===== src/rtl/fp_norm_shift_pipe_if.sv =====
// ============================================================================
// Module  : fp_norm_shift_pipe_if
// Purpose : Handshake and data bundle between the adder, the normalizer and
//           the rounding stage.
// Rev     : 1.0
// ============================================================================
`default_nettype none

interface fp_norm_shift_pipe_if #(
  parameter int MW = 32,
  parameter int EW = 8
);
  logic          InValid;
  logic          InReady;
  logic [MW-1:0] Sum;
  logic [EW-1:0] Exp;
  logic          OutValid;
  logic          OutReady;
  logic [MW-1:0] Mnorm;
  logic [EW-1:0] ExpNorm;
  logic [4:0]    NormShift;
  logic          Zero;
  logic          Underflow;

  modport master (
    output InValid, Sum, Exp, OutReady,
    input  InReady, OutValid, Mnorm, ExpNorm, NormShift, Zero, Underflow
  );

  modport slave (
    input  InValid, Sum, Exp, OutReady,
    output InReady, OutValid, Mnorm, ExpNorm, NormShift, Zero, Underflow
  );
endinterface

`default_nettype wire


===== src/rtl/fp_norm_shift_pipe.sv =====
// ============================================================================
// Module  : fp_norm_shift_pipe
// Purpose : Two-stage post-add normalizer: coarse left shift (16|12|8|4), then
//           fine shift (3|2|1), exponent clamped at zero (denormal result).
// Rev     : 1.0
// ============================================================================
`default_nettype none

module fp_norm_shift_pipe #(
  parameter int MW = 32,
  parameter int EW = 8
) (
  input  logic                 clk,
  input  logic                 rst_n,
  fp_norm_shift_pipe_if.slave  bus
);

  // Stage-1 combinational analysis
  logic [5:0]    lzc;
  logic          sum_nz;
  logic          under;
  logic [4:0]    s_amt;
  logic [MW-1:0] m16;
  logic [MW-1:0] m_coarse;
  logic [EW-1:0] exp_norm;

  // Handshake
  logic load2;
  logic load1;

  // Stage 1 registers
  logic          s1_valid_q, s1_valid_d;
  logic [MW-1:0] s1_mant_q,  s1_mant_d;
  logic [4:0]    s1_s_q,     s1_s_d;
  logic [EW-1:0] s1_exp_q,   s1_exp_d;
  logic          s1_zero_q,  s1_zero_d;
  logic          s1_unf_q,   s1_unf_d;

  // Stage 2 (output) registers
  logic          out_valid_q, out_valid_d;
  logic [MW-1:0] mnorm_q,     mnorm_d;
  logic [4:0]    nshift_q,    nshift_d;
  logic [EW-1:0] exp_norm_q,  exp_norm_d;
  logic          zero_q,      zero_d;
  logic          unf_q,       unf_d;

  // Scanning up from the LSB leaves the count for the highest set bit.
  always_comb begin
    lzc = 6'd32;
    for (int i = 0; i < MW; i++) begin
      if (bus.Sum[i]) lzc = 6'(MW - 1 - i);
    end
  end

  // When the floor limits the shift, Exp < LZC <= 31, so Exp fits in 5 bits.
  always_comb begin
    sum_nz   = |bus.Sum;
    under    = sum_nz && (32'(lzc) > 32'(bus.Exp));
    s_amt    = !sum_nz ? 5'd0 : (under ? bus.Exp[4:0] : lzc[4:0]);
    exp_norm = !sum_nz ? '0 : (bus.Exp - EW'(s_amt));
    m16      = s_amt[4] ? (bus.Sum << 16) : bus.Sum;
    m_coarse = m16 << {s_amt[3:2], 2'b00};
  end

  assign load2       = !out_valid_q || bus.OutReady;
  assign load1       = !s1_valid_q || load2;
  assign bus.InReady = load1;

  always_comb begin
    s1_valid_d = s1_valid_q;
    s1_mant_d  = s1_mant_q;
    s1_s_d     = s1_s_q;
    s1_exp_d   = s1_exp_q;
    s1_zero_d  = s1_zero_q;
    s1_unf_d   = s1_unf_q;
    if (load1) begin
      s1_valid_d = bus.InValid;
      if (bus.InValid) begin
        s1_mant_d = m_coarse;
        s1_s_d    = s_amt;
        s1_exp_d  = exp_norm;
        s1_zero_d = !sum_nz;
        s1_unf_d  = under;
      end
    end
  end

  always_comb begin
    out_valid_d = out_valid_q;
    mnorm_d     = mnorm_q;
    nshift_d    = nshift_q;
    exp_norm_d  = exp_norm_q;
    zero_d      = zero_q;
    unf_d       = unf_q;
    if (load2) begin
      out_valid_d = s1_valid_q;
      if (s1_valid_q) begin
        mnorm_d    = s1_mant_q << s1_s_q[1:0];
        nshift_d   = s1_s_q;
        exp_norm_d = s1_exp_q;
        zero_d     = s1_zero_q;
        unf_d      = s1_unf_q;
      end
    end
  end

  always_ff @(posedge clk or negedge rst_n) begin
    if (!rst_n) begin
      s1_valid_q  <= 1'b0;
      s1_mant_q   <= '0;
      s1_s_q      <= '0;
      s1_exp_q    <= '0;
      s1_zero_q   <= 1'b0;
      s1_unf_q    <= 1'b0;
      out_valid_q <= 1'b0;
      mnorm_q     <= '0;
      nshift_q    <= '0;
      exp_norm_q  <= '0;
      zero_q      <= 1'b0;
      unf_q       <= 1'b0;
    end else begin
      s1_valid_q  <= s1_valid_d;
      s1_mant_q   <= s1_mant_d;
      s1_s_q      <= s1_s_d;
      s1_exp_q    <= s1_exp_d;
      s1_zero_q   <= s1_zero_d;
      s1_unf_q    <= s1_unf_d;
      out_valid_q <= out_valid_d;
      mnorm_q     <= mnorm_d;
      nshift_q    <= nshift_d;
      exp_norm_q  <= exp_norm_d;
      zero_q      <= zero_d;
      unf_q       <= unf_d;
    end
  end

  assign bus.OutValid  = out_valid_q;
  assign bus.Mnorm     = mnorm_q;
  assign bus.NormShift = nshift_q;
  assign bus.ExpNorm   = exp_norm_q;
  assign bus.Zero      = zero_q;
  assign bus.Underflow = unf_q;

endmodule

`default_nettype wire


===== src/flat_wrapper.sv =====
// flat-port wrapper written by rule: the top's interface ports become plain ports
module fp_norm_shift_pipe_flat 
#(
  parameter int MW = 32,
  parameter int EW = 8
)
  (clk, rst_n, bus_InValid, bus_Sum, bus_Exp, bus_OutReady, bus_InReady, bus_OutValid, bus_Mnorm, bus_ExpNorm, bus_NormShift, bus_Zero, bus_Underflow);
  fp_norm_shift_pipe_if #(.MW(MW), .EW(EW)) bus_i ();
  input  logic clk;
  input  logic rst_n;
  input wire logic [$bits(bus_i.InValid)-1:0] bus_InValid;
  input wire logic [$bits(bus_i.Sum)-1:0] bus_Sum;
  input wire logic [$bits(bus_i.Exp)-1:0] bus_Exp;
  input wire logic [$bits(bus_i.OutReady)-1:0] bus_OutReady;
  output wire logic [$bits(bus_i.InReady)-1:0] bus_InReady;
  output wire logic [$bits(bus_i.OutValid)-1:0] bus_OutValid;
  output wire logic [$bits(bus_i.Mnorm)-1:0] bus_Mnorm;
  output wire logic [$bits(bus_i.ExpNorm)-1:0] bus_ExpNorm;
  output wire logic [$bits(bus_i.NormShift)-1:0] bus_NormShift;
  output wire logic [$bits(bus_i.Zero)-1:0] bus_Zero;
  output wire logic [$bits(bus_i.Underflow)-1:0] bus_Underflow;
  assign bus_i.InValid = bus_InValid;
  assign bus_i.Sum = bus_Sum;
  assign bus_i.Exp = bus_Exp;
  assign bus_i.OutReady = bus_OutReady;
  assign bus_InReady = bus_i.InReady;
  assign bus_OutValid = bus_i.OutValid;
  assign bus_Mnorm = bus_i.Mnorm;
  assign bus_ExpNorm = bus_i.ExpNorm;
  assign bus_NormShift = bus_i.NormShift;
  assign bus_Zero = bus_i.Zero;
  assign bus_Underflow = bus_i.Underflow;
  fp_norm_shift_pipe #(.MW(MW), .EW(EW)) u_core (.clk(clk), .rst_n(rst_n), .bus(bus_i));
endmodule

===== config.mk =====
export PLATFORM = ihp-sg13g2
export DESIGN_NAME = fp_norm_shift_pipe_flat
export DESIGN_NICKNAME = d
export VERILOG_FILES = /design/src/rtl/fp_norm_shift_pipe_if.sv /design/src/rtl/fp_norm_shift_pipe.sv /design/src/flat_wrapper.sv
export SDC_FILE = /design/constraint.sdc
export NUM_CORES = 1
export LEC_CHECK = 0
export BUFFER_PORTS_ARGS = -buffer_cell sg13g2_buf_2
export CORE_UTILIZATION = 39
export CTS_BUF_LIST = sg13g2_buf_2
export CTS_CLUSTER_SIZE = 7
export DETAILED_ROUTE_END_ITERATION = 10
export PLACE_DENSITY_LB_ADDON = 0.08
export SETUP_SLACK_MARGIN = 0.5
export SLEW_MARGIN = 20
export SYNTH_ARGS = -nofsm -noshare
export SYNTH_HDL_FRONTEND = slang
export SYNTH_SLANG_ARGS = --single-unit
export TNS_END_PERCENT = 30

===== constraint.sdc =====
create_clock -name clk -period 5.01 [get_ports clk]
set_clock_uncertainty 0.1 [all_clocks]
set_input_delay 1.002 -clock clk [delete_from_list [all_inputs] [get_ports clk]]
set_output_delay 1.002 -clock clk [all_outputs]
set_load 0.02 [all_outputs]

# Word level (Yosys, flattened, before mapping)
# Index checks and enable logic that the tools add are counted.
# totals
register_bits	96
out_inout_bits	49
elab_cells	61
# op_classes
addsub	1
magnitude_cmp	1
shift	2
n_mux	36
n_reduce_logical	9
# op_table
op	count
$mux W6	32
$mux W32	1
$reduce_or A32 Y1	1
$shl A32 B2 Y32	1
$shl A32 B4 Y32	1
$mux W5	2
$gt A6 B8 Y1	1
$mux W8	1
$sub A8 B5 Y8	1
$reduce_and A2 Y1	2
$logic_not A1 Y1	3
$logic_or A1 B1 Y1	2
$logic_and A1 B1 Y1	1

# Logic depth before layout (Yosys ltp)
# Gate-level depths: netlist (run 1).
# depth
word_depth	38
depth_mapped	17
mapped_depth_nobuf	12

# Least setup slack after synthesis (run 1)
# No wires, ideal clock.
# synth_path
path_type	in2reg
startpoint	in bus_Sum[12]
endpoint	reg u_core.s1_mant_q[23]
setup_ps	126
arrival_ps	2730
required_time_ps	4784
path_slack_ps	2054
stages	16
path_buffers	4
path_cell_list	buf_4 nor4_1 and2_1 a21oi_1 or3_1 buf_2 and3_1 and2_1 a21o_2 a21o_1 buf_4 buf_8 a21o_1 mux2_1 a221oi_1 a21oi_1
# synth_between
elab_chain_len	26
word_cells_on_any_way	27
cone_classes	order compare: 1; shift: 1; mux: 23; reduce/logical: 2
# synth_rtl
element	line	rtl
start, declared	flat_wrapper.sv:12	input wire logic [$bits(bus_i.Sum)-1:0] bus_Sum;
$mux W6 (20 in a row)	fp_norm_shift_pipe.sv:51	if (bus.Sum[i]) lzc = 6'(MW - 1 - i);
$gt A6 B8 Y1	fp_norm_shift_pipe.sv:58	under = sum_nz && (32'(lzc) > 32'(bus.Exp));
$logic_and A1 B1 Y1	fp_norm_shift_pipe.sv:58	
$mux W5	fp_norm_shift_pipe.sv:59	s_amt = !sum_nz ? 5'd0 : (under ? bus.Exp[4:0] : lzc[4:0]);
$mux W5 (*)	fp_norm_shift_pipe.sv:59	
$mux W32	fp_norm_shift_pipe.sv:61	m16 = s_amt[4] ? (bus.Sum << 16) : bus.Sum;
$shl A32 B4 Y32 (*)	fp_norm_shift_pipe.sv:62	m_coarse = m16 << {s_amt[3:2], 2'b00};
end signal, assigned	fp_norm_shift_pipe.sv:123	s1_mant_q <= s1_mant_d;
end, declared	fp_norm_shift_pipe.sv:33	logic [MW-1:0] s1_mant_q, s1_mant_d;
# Every way passes the cells marked *; elsewhere a longest branch is shown, timed or not.
# A chain may end at the register's enable or synchronous reset.

# Final worst setup path (run 1)
# layout_path
startpoint	in bus_Sum[13]
endpoint	reg u_core.s1_mant_q[23]
# layout_between
elab_chain_len	25
word_cells_on_any_way	26
cone_classes	order compare: 1; shift: 1; mux: 22; reduce/logical: 2
# layout_rtl
element	line
$mux W6 (19 in a row)	fp_norm_shift_pipe.sv:51
$gt A6 B8 Y1	fp_norm_shift_pipe.sv:58
$logic_and A1 B1 Y1	fp_norm_shift_pipe.sv:58
$mux W5	fp_norm_shift_pipe.sv:59
$mux W5 (*)	fp_norm_shift_pipe.sv:59
$mux W32	fp_norm_shift_pipe.sv:61
$shl A32 B4 Y32 (*)	fp_norm_shift_pipe.sv:62
# Marked as above.

==> results.yml, run 1 <==
clocking:
  cts_resized: 0
  numCtsBuffers: 17
  tritoncts: "built"
  htreeDepth: 4
  cts_hold_buf: 0
  cts_setup_buffers: 0
  cts.sinks: 96
  worstSkewPairLatency_ps: 370
  root_buffer: "buf_2"
  cts_buffer_depth: 2
  clk_pin_slew_ps: 70
synthesis:
  ys.flop_type: "dfrbpq_1"
  synthCells: 672
  synth.area.mux_share_pct: 16.95
  synth_compound_area_share_pct: 15.24
  ys_warn_count: 1
  yosysTopAreaCell: "dfrbpq_1"
  synthDistinctLibCells: 33
  yosysSeqAreaShare_pct: 42.65
  ys_top_cells_by_area: "dfrbpq_1 (43%), mux2_1 (17%), o21ai_1 (5.3%)"
  syn_area_sq_mm: 0.01103
  synth_top_area_share_pct: 42.65
  synth_xor_area_share_pct: 0.9214
  synth_comb_area_leader: "multiplexers"
  avgSynthCellArea_sq_um: 16.41
  yosys.area_share.simple_pct: 16.34
  syn-num-nets: 716
  ys_seq_elements: 96
global_routing:
  grt_pass1_wl_mm: 37.90
  grt_max_degree: 17
  antenna_found_initial: 0
  grt_pass1_vias: 5545
  gr-total-overflow: 0
  grt_usage_pct: 7.966
detailed_routing:
  wl_metal4_um: 404
  viasPerCell: 6.575
  drcViolationCount: 0
  ant_nets: 0
  detail_route.first_pass.iterations: 4
  routed-wl-metal3_mm: 12.23
  dr.max_layer_used: "Metal4"
  drtIter0Drc: 216
  wl_metal2_mm: 11.68
  drt_wl_total_mm: 24.32
  vias: 5142
  wl_per_cell_um: 31.10
setup_path:
  end_kind: "register"
  cp-start-kind: "primary input"
  arrival_ps: 3540
  critPathMaxFanout: 8
  path_class: "primary input to register"
  r2r_slack_ps: 3320
  crit_required_ps: 5150
timing:
  setup_viol: 0
  timing.setup.tns_ps: 0
  rsz0062_at_grt: "no"
  drv_slew: 0
  worst_slack_ps: 1607
  finalCriticalPeriod_ps: 3403
  fmax_ghz: 0.2938
  hold_viol_final: 0
  drv_fanout: 1
  relSlewSlack_pct: 84.94
  fin_crit_sh_pct: 67.93
  tightest_slew_ps: 377.6
pwr:
  pwr-share-clk_pct: 11.2
  p_switching_mw: 0.4676
  leakage_nw: 1047
  pwr_density_cell_mw_per_mm2: 167.5
  power_frac_seq_pct: 64.9
  cellInternalPower_mw: 1.517
  irDropWorstVdd_mv: 2.897
  swShare_pct: 23.54
  comb_power_share_pct: 23.9
run:
  drv_cap: 0
floorplan:
  start_util_pct: 39.58
  die-width_um: 203.2
  die_area_sq_mm: 0.04127
  rows: 44
  ios: 93
  n_tap_cell: 0
  die_h_um: 203.2
  coreArea_sq_mm: 0.02786
final_layout:
  num-nets-final: 828
  seq_area_sq_mm: 0.004703
  multi_input_area_sq_mm: 0.005454
  fin_area_sq_mm: 0.01186
  nFillCells: 1755
  syn_to_final_growth_pct: 7.503
  drive_above_1_share_pct: 15.60
  antenna_cells: 0
placed_design:
  placed_area_sq_mm: 0.01170
  gp_routability_congestion: 0.5612
  port_buffers: 92
  dpl.hpwl_mm: 20.01
  pre_cts_ws_ps: 1274
run_status:
  violations: "fanout limit"
  status: "finished, violations left"
worst_hold_path:
  holdCritPathClass: "register to register"
per-stage QoR:
step | hold WS (ps) | cells | power (mW) | util, %
floorplan | 161.7 | 672 | 1.604 | -
global placement | 176.6 | 765 | 1.791 | 42.00
detailed placement | 178.1 | 765 | 1.797 | 42.00
CTS | 197.5 | 782 | 2.006 | 42.55
global route | 213.9 | 782 | 2.081 | 42.55
finish | 192.5 | 782 | 1.986 | 42.55
worst max-delay path, cell delays in order:
cell and delay (ps):
buf_2 60, buf_1 150, nor4_1 210, nand4_1 360
nand3b_1 210, nand3_1 80, and3_1 130, and2_1 130
a221oi_1 120, a21o_1 240, buf_1 170, buf_1 150
a21o_1 140, mux2_1 130, a221oi_1 190, a21oi_1 60
cells by family after synthesis:
kind of cell | Yosys count
xor gates and xnor gates | 7
buffers and inverters | 108
DFF | 96
AOI/OAI and AO/OA | 162
and+or+nand+nor | 196
muxes | 103
power groups by stage:
stage               Combinational (mW)  Sequential (mW)  Clock [mW]
global placement                 0.480             1.31           0
CTS                              0.484             1.29       0.228
detailed placement               0.483             1.31           0
floorplan                        0.247             1.36           0
finish                           0.475             1.29       0.222
global route                     0.524             1.30       0.253
synth_stat cells, drive strengths merged, types with 8 or more instances:
cell    number
nor2        34
nor4        17
nand2b      21
a22oi       29
inv         45
a21o        18
nand2       65
a21oi       34
nand3        8
o21ai       64
mux2       103
and2        16
dfrbpq      96
a221oi      17
buf         63
nor3         9
cell usage in the layout, fill, tap and decap left out, drive strengths merged, types with 8 or more instances in the layout:
cell type	count
nand2b	21
nor3	9
a21o	18
a221oi	17
nor2	34
o21ai	64
nor4	17
a21oi	34
nand2	65
nand3	8
mux2	103
and2	16
inv	45
dfrbpq	96
a22oi	29
buf	173
sequential cells by signal (all words and copies together) (netlist names), 5 cells and up:
name	cells
u_core.bus.Mnorm	32
u_core.s1_exp_q	8
u_core.bus.ExpNorm	8
u_core.s1_s_q	5
u_core.bus.NormShift	5
u_core.s1_mant_q	32
path summary, 6_finish.rpt:
kind	startpoint	end	cells after the start
hold reg to reg	u_core.bus.NormShift[0]$_DFFE_PN0P_	u_core.bus.NormShift[0]$_DFFE_PN0P_	2
setup / recovery	bus_Sum[13]	u_core.s1_mant_q[23]$_DFFE_PN0P_	16
max in group asynchronous	rst_n	u_core.s1_mant_q[19]$_DFFE_PN0P_	4
hold / removal	u_core.bus.NormShift[0]$_DFFE_PN0P_	u_core.bus.NormShift[0]$_DFFE_PN0P_	2
setup reg to reg	u_core.bus.OutValid$_DFFE_PN0P_	u_core.s1_mant_q[24]$_DFFE_PN0P_	8
min in group asynchronous	rst_n	u_core.bus.ExpNorm[7]$_DFFE_PN0P_	1
metal layers:
layer / global-route usage (%) / vias to the layer above
Metal1: - / 2649
Metal2: 17.88 / 2416
Metal3: 14.29 / 77
Metal4: 0 / 0
Metal5: 0 / -
layout make-up:
type / instances / area share, %
multi-input combinational: 468 / 46.01
timing repair buffer: 156 / 10.96
clock buffer: 17 / 1.301
inverter: 45 / 2.066
sequential: 96 / 39.67
No activity file was read; power rests on OpenSTA's default activity.
==> inputs of run 2 (changes only) <==
==> constraint.sdc (replaced) <==
create_clock -name clk -period 3.3 [get_ports clk]
set_clock_uncertainty 0.1 [all_clocks]
set_input_delay 0.66 -clock clk [delete_from_list [all_inputs] [get_ports clk]]
set_output_delay 0.66 -clock clk [all_outputs]
set_load 0.02 [all_outputs]
==> run 2 against run 1 <==
  * The flow still finishes with violations (fanout limit)
  * Critical endpoint is now u_core.s1_mant_q[20]$_DFFE_PN0P_
  * Register-to-register slack lost 1700 ps
  * Setup slack lost 1000 ps
  * Global-route usage shrank 0.087 points
  * Clock power grew 50%
  * Die area is the same
  * Critical path depth shrank 1
  * Highest routed layer unchanged
  * Hold slack gained 3.5 ps
==> results.yml, run 2 (synthesis gave the netlist of run 1 again) <==
pwr:
  power_mw: 3.012
  irDropWorstVdd_mv: 3.696
  pwr_density_cell_mw_per_mm2: 249.4
  leakage_nw: 1036
placed_design:
  gp_routability_congestion: 0.5680
  port_buffers: 92
  pre_cts_ws_ps: 128.0
  dpl.hpwl_mm: 19.84
detailed_routing:
  routed-wl-metal3_mm: 12.05
  ant_nets: 0
  viasPerCell: 6.541
  drt_wl_total_mm: 24.41
  wl_metal2_mm: 11.93
  wl_per_cell_um: 30.47
  drtIter0Drc: 241
  vias: 5239
  wl_metal4_um: 426
  detail_route.first_pass.iterations: 4
  drcViolationCount: 0
clocking:
  worstSkewPairLatency_ps: 360
  cts_buffer_depth: 2
  tritoncts: "built"
  root_buffer: "buf_2"
  numCtsBuffers: 17
  cts_hold_buf: 0
  clk_pin_slew_ps: 70
  cts.sinks: 96
  htreeDepth: 4
worst_hold_path:
  hold_depth: 2
  holdCritPathClass: "register to register"
global_routing:
  grt_usage_pct: 7.879
  gr-total-overflow: 0
  grt_pass1_vias: 5409
  antenna_found_initial: 0
  grt_max_degree: 17
  grt_pass1_wl_mm: 37.13
timing:
  tightest_slew_ps: 398.4
  hold_viol_final: 0
  finalCriticalPeriod_ps: 2690
  fin_crit_sh_pct: 81.51
  timing.setup.tns_ps: 0
  relSlewSlack_pct: 84.11
  fmax_ghz: 0.3718
  rsz0062_at_grt: "yes"
  drv_slew: 0
  drv_fanout: 1
  worst_slack_ps: 610.3
  setup_viol: 0
setup_path:
  crit_buf_inv: 3
  critical-path-slowest-cell: "nor4_2"
  worstRegToRegCells: 7
  critPathMaxFanout: 8
  cp-start-kind: "primary input"
  end_kind: "register"
  path_class: "primary input to register"
  cp_cell_sequence: "buf_2, nor4_2, buf_1, nand2_1, a21oi_1, or3_1, and3_1, and2_1, a221oi_1, a21o_2, buf_4, a21o_2, mux2_1, a221oi_1, a21oi_1"
  critPathTopFamily: "compound AO/OA/AOI/OAI gates"
  cpPeakStageDelay_ps: 230
  arrival_ps: 2810
  cp.depth: 15
  crit_required_ps: 3420
  r2r_slack_ps: 1660
floorplan:
  die_h_um: 203.2
  rows: 44
  die-width_um: 203.2
  start_util_pct: 39.58
  die_area_sq_mm: 0.04127
  n_tap_cell: 0
  ios: 93
  coreArea_sq_mm: 0.02786
final_layout:
  nFillCells: 1743
  antenna_cells: 0
  multi_input_area_sq_mm: 0.005499
  drive_above_1_share_pct: 17.48
  seq_area_sq_mm: 0.004703
  final_common_cell: "buf_2"
  final_cell_mix: "buf_2 (113), mux2_1 (101), dfrbpq_1 (96)"
  syn_to_final_growth_pct: 9.509
  num-nets-final: 847
run_status:
  violations: "fanout limit"
  status: "finished, violations left"
run:
  drv_cap: 0
==> run 2: changes by cell type in the layout (fill, tap and decap cells not counted), moves of 2 or more <==
cell,delta
a21oi_2,+3
buf_1,+12
buf_4,+2
a21o_1,-3
mux2_1,-2
buf_2,+4
a21o_2,+3
mux2_2,+2
a21oi_1,-3
==> run 2: power by group <==
group	internal [mW]	switching (mW)
sequential	1.87	0.0881
combinational	0.338	0.384
clock	0.101	0.232
==> run 2: stage by stage <==
step	util, %	instance area (sq um)	std cells	hold WS, ps
floorplan	-	11030	672	161.7
global placement	42.22	11760	771	177.8
detailed placement	42.22	11760	771	180.9
CTS	42.78	11920	788	200.7
global route	43.34	12080	801	217.9
finish	43.34	12080	801	196.1
==> run 2: area by class of cell <==
cell class                      count  share of cell area, %
Inverter                           45                  2.028
Multi-Input combinational cell    468                  45.54
Timing Repair Buffer              175                  12.21
Sequential cell                    96                  38.94
Clock buffer                       17                  1.277
==> run 2: timing repair <==
item,4_1_cts,5_1_grt
resized for setup,0,14
endpoints found under the setup margin,0,31
setup buffers,0,13
==> run 2: final timing paths <==
| path | start | endpoint |
|---|---|---|
| hold reg to reg | u_core.s1_exp_q[3]$_DFFE_PN0P_ | u_core.s1_exp_q[3]$_DFFE_PN0P_ |
| hold / removal | u_core.s1_exp_q[3]$_DFFE_PN0P_ | u_core.s1_exp_q[3]$_DFFE_PN0P_ |
| setup reg to reg | u_core.bus.OutValid$_DFFE_PN0P_ | u_core.s1_mant_q[2]$_DFFE_PN0P_ |
| max in group asynchronous | rst_n | u_core.s1_mant_q[19]$_DFFE_PN0P_ |
| min in group asynchronous | rst_n | u_core.s1_exp_q[0]$_DFFE_PN0P_ |
| setup / recovery | bus_Sum[7] | u_core.s1_mant_q[20]$_DFFE_PN0P_ |
==> run 2: worst min-delay path, stage by stage (launching register included) <==
cell and delay, ps:
dfrbpq_1 190, nand2_1 40, o21ai_1 40
==> run 2: per-layer routing <==
metal / track usage, % / part of all wire [%]
Metal4: 0 / 1.7
Metal3: 13.83 / 49
Metal5: 0 / 0
Metal2: 18.07 / 49
==> inputs of run 3 (changes only) <==
==> constraint.sdc (replaced) <==
create_clock -name clk -period 2.8 [get_ports clk]
set_clock_uncertainty 0.1 [all_clocks]
set_input_delay 0.56 -clock clk [delete_from_list [all_inputs] [get_ports clk]]
set_output_delay 0.56 -clock clk [all_outputs]
set_load 0.02 [all_outputs]
==> run 3 against run 2 <==
  * The flow still finishes with violations (fanout limit)
  * Non-clock buffer count is 76 higher
  * Final cell count is 9.5% higher
  * Via count is 3.9% higher
  * Sequential power is 17% higher
  * Sequential cell count stayed put
  * Critical path type unchanged
  * First-iteration DRC count is 5.0% lower
  * Wire length is 0.92% higher
  * Largest cell class unchanged
  * Combinational power is 23% higher
  * Hold slack better by 3.6 ps
  * Final area is 7.2% higher
==> results.yml, run 3 (synthesis gave the netlist of run 1 again) <==
setup_path:
  crit_buf_inv: 4
  critical-path-slowest-cell: "a21o_2"
  r2r_slack_ps: 1280
  reg2reg_to: "u_core.bus.Mnorm[8]$_DFFE_PN0P_"
  cpPeakStageDelay_ps: 210
  arrival_ps: 2610
  critPathMaxFanout: 7
  worstRegToRegCells: 6
  end_kind: "register"
  path_class: "primary input to register"
  crit_required_ps: 2930
  cp-start-kind: "primary input"
  r2r-start: "u_core.s1_s_q[1]$_DFFE_PN0P_"
  cp_cell_sequence: "buf_16, buf_8, nor4_2, buf_2, nor2b_1, o21ai_1, a221oi_1, o21ai_1, a21oi_2, a21o_2, a21o_2, buf_2, a21o_1, mux2_1, a221oi_1, a21oi_1"
  critPathTopFamily: "compound AO/OA/AOI/OAI gates"
pwr:
  pwr-share-clk_pct: 11.0
  irDropWorstVdd_mv: 3.347
  swShare_pct: 23.37
  comb_power_share_pct: 24.7
  power_frac_seq_pct: 64.3
  p_switching_mw: 0.8370
  pwr_density_cell_mw_per_mm2: 276.7
  leakage_nw: 988.2
  cellInternalPower_mw: 2.744
  power_mw: 3.582
final_layout:
  syn_to_final_growth_pct: 17.37
  drive_above_1_share_pct: 19.73
  final_cell_mix: "buf_1 (127), buf_2 (123), mux2_1 (101)"
  num-nets-final: 923
  antenna_cells: 0
  fin_area_sq_mm: 0.01294
  final_common_cell: "buf_1"
  seq_area_sq_mm: 0.004703
  nFillCells: 1729
  multi_input_area_sq_mm: 0.005543
floorplan:
  n_tap_cell: 0
  rows: 44
  die-width_um: 203.2
  start_util_pct: 39.58
  die_area_sq_mm: 0.04127
  die_h_um: 203.2
  ios: 93
  coreArea_sq_mm: 0.02786
global_routing:
  antenna_found_initial: 0
  grt_usage_pct: 8.069
  grt_max_degree: 17
  metal3_usage_pct: 14.17
  grtUsagemetal4_pct: 0
  grt_pass1_wl_mm: 38.64
  grt-busiest-layer: "Metal2"
  gr-total-overflow: 0
  grt_pass1_vias: 5862
  metal2_usage_pct: 18.50
placed_design:
  pre_cts_ws_ps: -132.7
  port_buffers: 92
  gp_routability_congestion: 0.5581
  dpl.hpwl_mm: 20.17
  placed_area_sq_mm: 0.01228
clocking:
  root_buffer: "buf_2"
  cts.sinks: 96
  tritoncts: "built"
  worstSkewPairLatency_ps: 350
  htreeDepth: 4
  numCtsBuffers: 17
  clk_pin_slew_ps: 70
  cts_buffer_depth: 2
run_status:
  status: "finished, violations left"
  violations: "fanout limit"
timing:
  hold_viol_final: 0
  worst_slack_ps: 314.4
  drv_fanout: 1
  rsz0062_at_grt: "yes"
  fmax_ghz: 0.4023
  finalCriticalPeriod_ps: 2486
  relSlewSlack_pct: 84.43
  tightest_slew_ps: 390.3
  drv_slew: 0
  fin_crit_sh_pct: 88.77
  setup_viol: 0
detailed_routing:
  viasPerCell: 6.204
  drcViolationCount: 0
  ant_nets: 0
  vias: 5441
  wl_per_cell_um: 28.09
  drt_wl_total_mm: 24.63
  drtIter0Drc: 229
  detail_route.first_pass.iterations: 4
worst_hold_path:
  min-delay-start: "u_core.bus.NormShift[0]$_DFFE_PN0P_"
  hold_depth: 2
  hold_end: "u_core.bus.NormShift[0]$_DFFE_PN0P_"
  holdCritPathClass: "register to register"
run:
  drv_cap: 0
run 3: cell types whose count changed in the layout (fill, tap and decap cells not counted), moves of 4 or more:
cell / before / now
buf_1: 76 / 127
buf_2: 113 / 123
buf_8: 1 / 10
a21oi_1: 31 / 27
a21oi_2: 3 / 7
buf_4: 2 / 6
run 3: area by class of cell:
class | instances | share of cell area [%]
repair buffers | 251 | 17.75
clock buffers | 17 | 1.191
multi-input cells | 468 | 42.82
flip-flops and latches | 96 | 36.33
inverters | 45 | 1.906
run 3: power groups by stage:
| stage | Clock, mW | Sequential [mW] | Combinational, mW |
|---|---|---|---|
| 3_3_place_gp | 0 | 2.35 | 0.873 |
| 6_report | 0.394 | 2.30 | 0.885 |
| 5_1_grt | 0.458 | 2.33 | 0.975 |
| 4_1_cts | 0.411 | 2.31 | 0.895 |
| 3_5_place_dp | 0 | 2.35 | 0.881 |
| 2_1_floorplan | 0 | 2.43 | 0.453 |
run 3: how the worst max path moves through the flow:
| stage | start | to | cells after the start | slack [ps] |
|---|---|---|---|---|
| after floorplan | bus_Sum[0] | u_core.s1_mant_q[24]$_DFFE_PN0P_ | 15 | 310 |
| after global placement | bus_Sum[4] | u_core.s1_mant_q[19]$_DFFE_PN0P_ | 16 | -120 |
| after detailed placement | bus_Sum[4] | u_core.s1_mant_q[19]$_DFFE_PN0P_ | 16 | -130 |
| after CTS | bus_Sum[3] | u_core.s1_mant_q[23]$_DFFE_PN0P_ | 16 | 400 |
| after global routing | bus_Sum[3] | u_core.s1_mant_q[21]$_DFFE_PN0P_ | 16 | 250 |
| final | bus_Sum[3] | u_core.s1_mant_q[22]$_DFFE_PN0P_ | 16 | 310 |
run 3: what timing repair did:
item                                    4_1_cts  5_1_grt
endpoints found under the setup margin       34       37
pin swaps                                    24       20
endpoints found under the hold margin         0        0
hold buffers                                  0        0
setup buffers                                22       11
resized for setup                            23       15
run 3: metrics by stage:
stage	std cells	setup TNS (ps)	util, %	hold WS, ps
2_1_floorplan	672	0	-	161.7
3_3_place_gp	827	-1112	44.08	177.5
3_5_place_dp	827	-3056	44.08	182.0
4_1_cts	866	0	45.90	201.6
5_1_grt	877	0	46.46	219.0
6_report	877	0	46.46	199.6
run 3: layer usage:
layer | wire (um) | vias up | part of all wire, %
Metal5 | 0 | - | 0
Metal1 | - | 2844 | -
Metal4 | 513 | 0 | 2.1
Metal3 | 12090 | 110 | 49
Metal2 | 12030 | 2487 | 49
run 3: tightest hold or removal path: cells and delay by family, from the launching register on:
| family | cells | cell delay, ps |
|---|---|---|
| flip-flops | 1 | 200 |
| AND/OR/NAND/NOR | 1 | 40 |
| AO/OA/AOI/OAI | 1 | 40 |
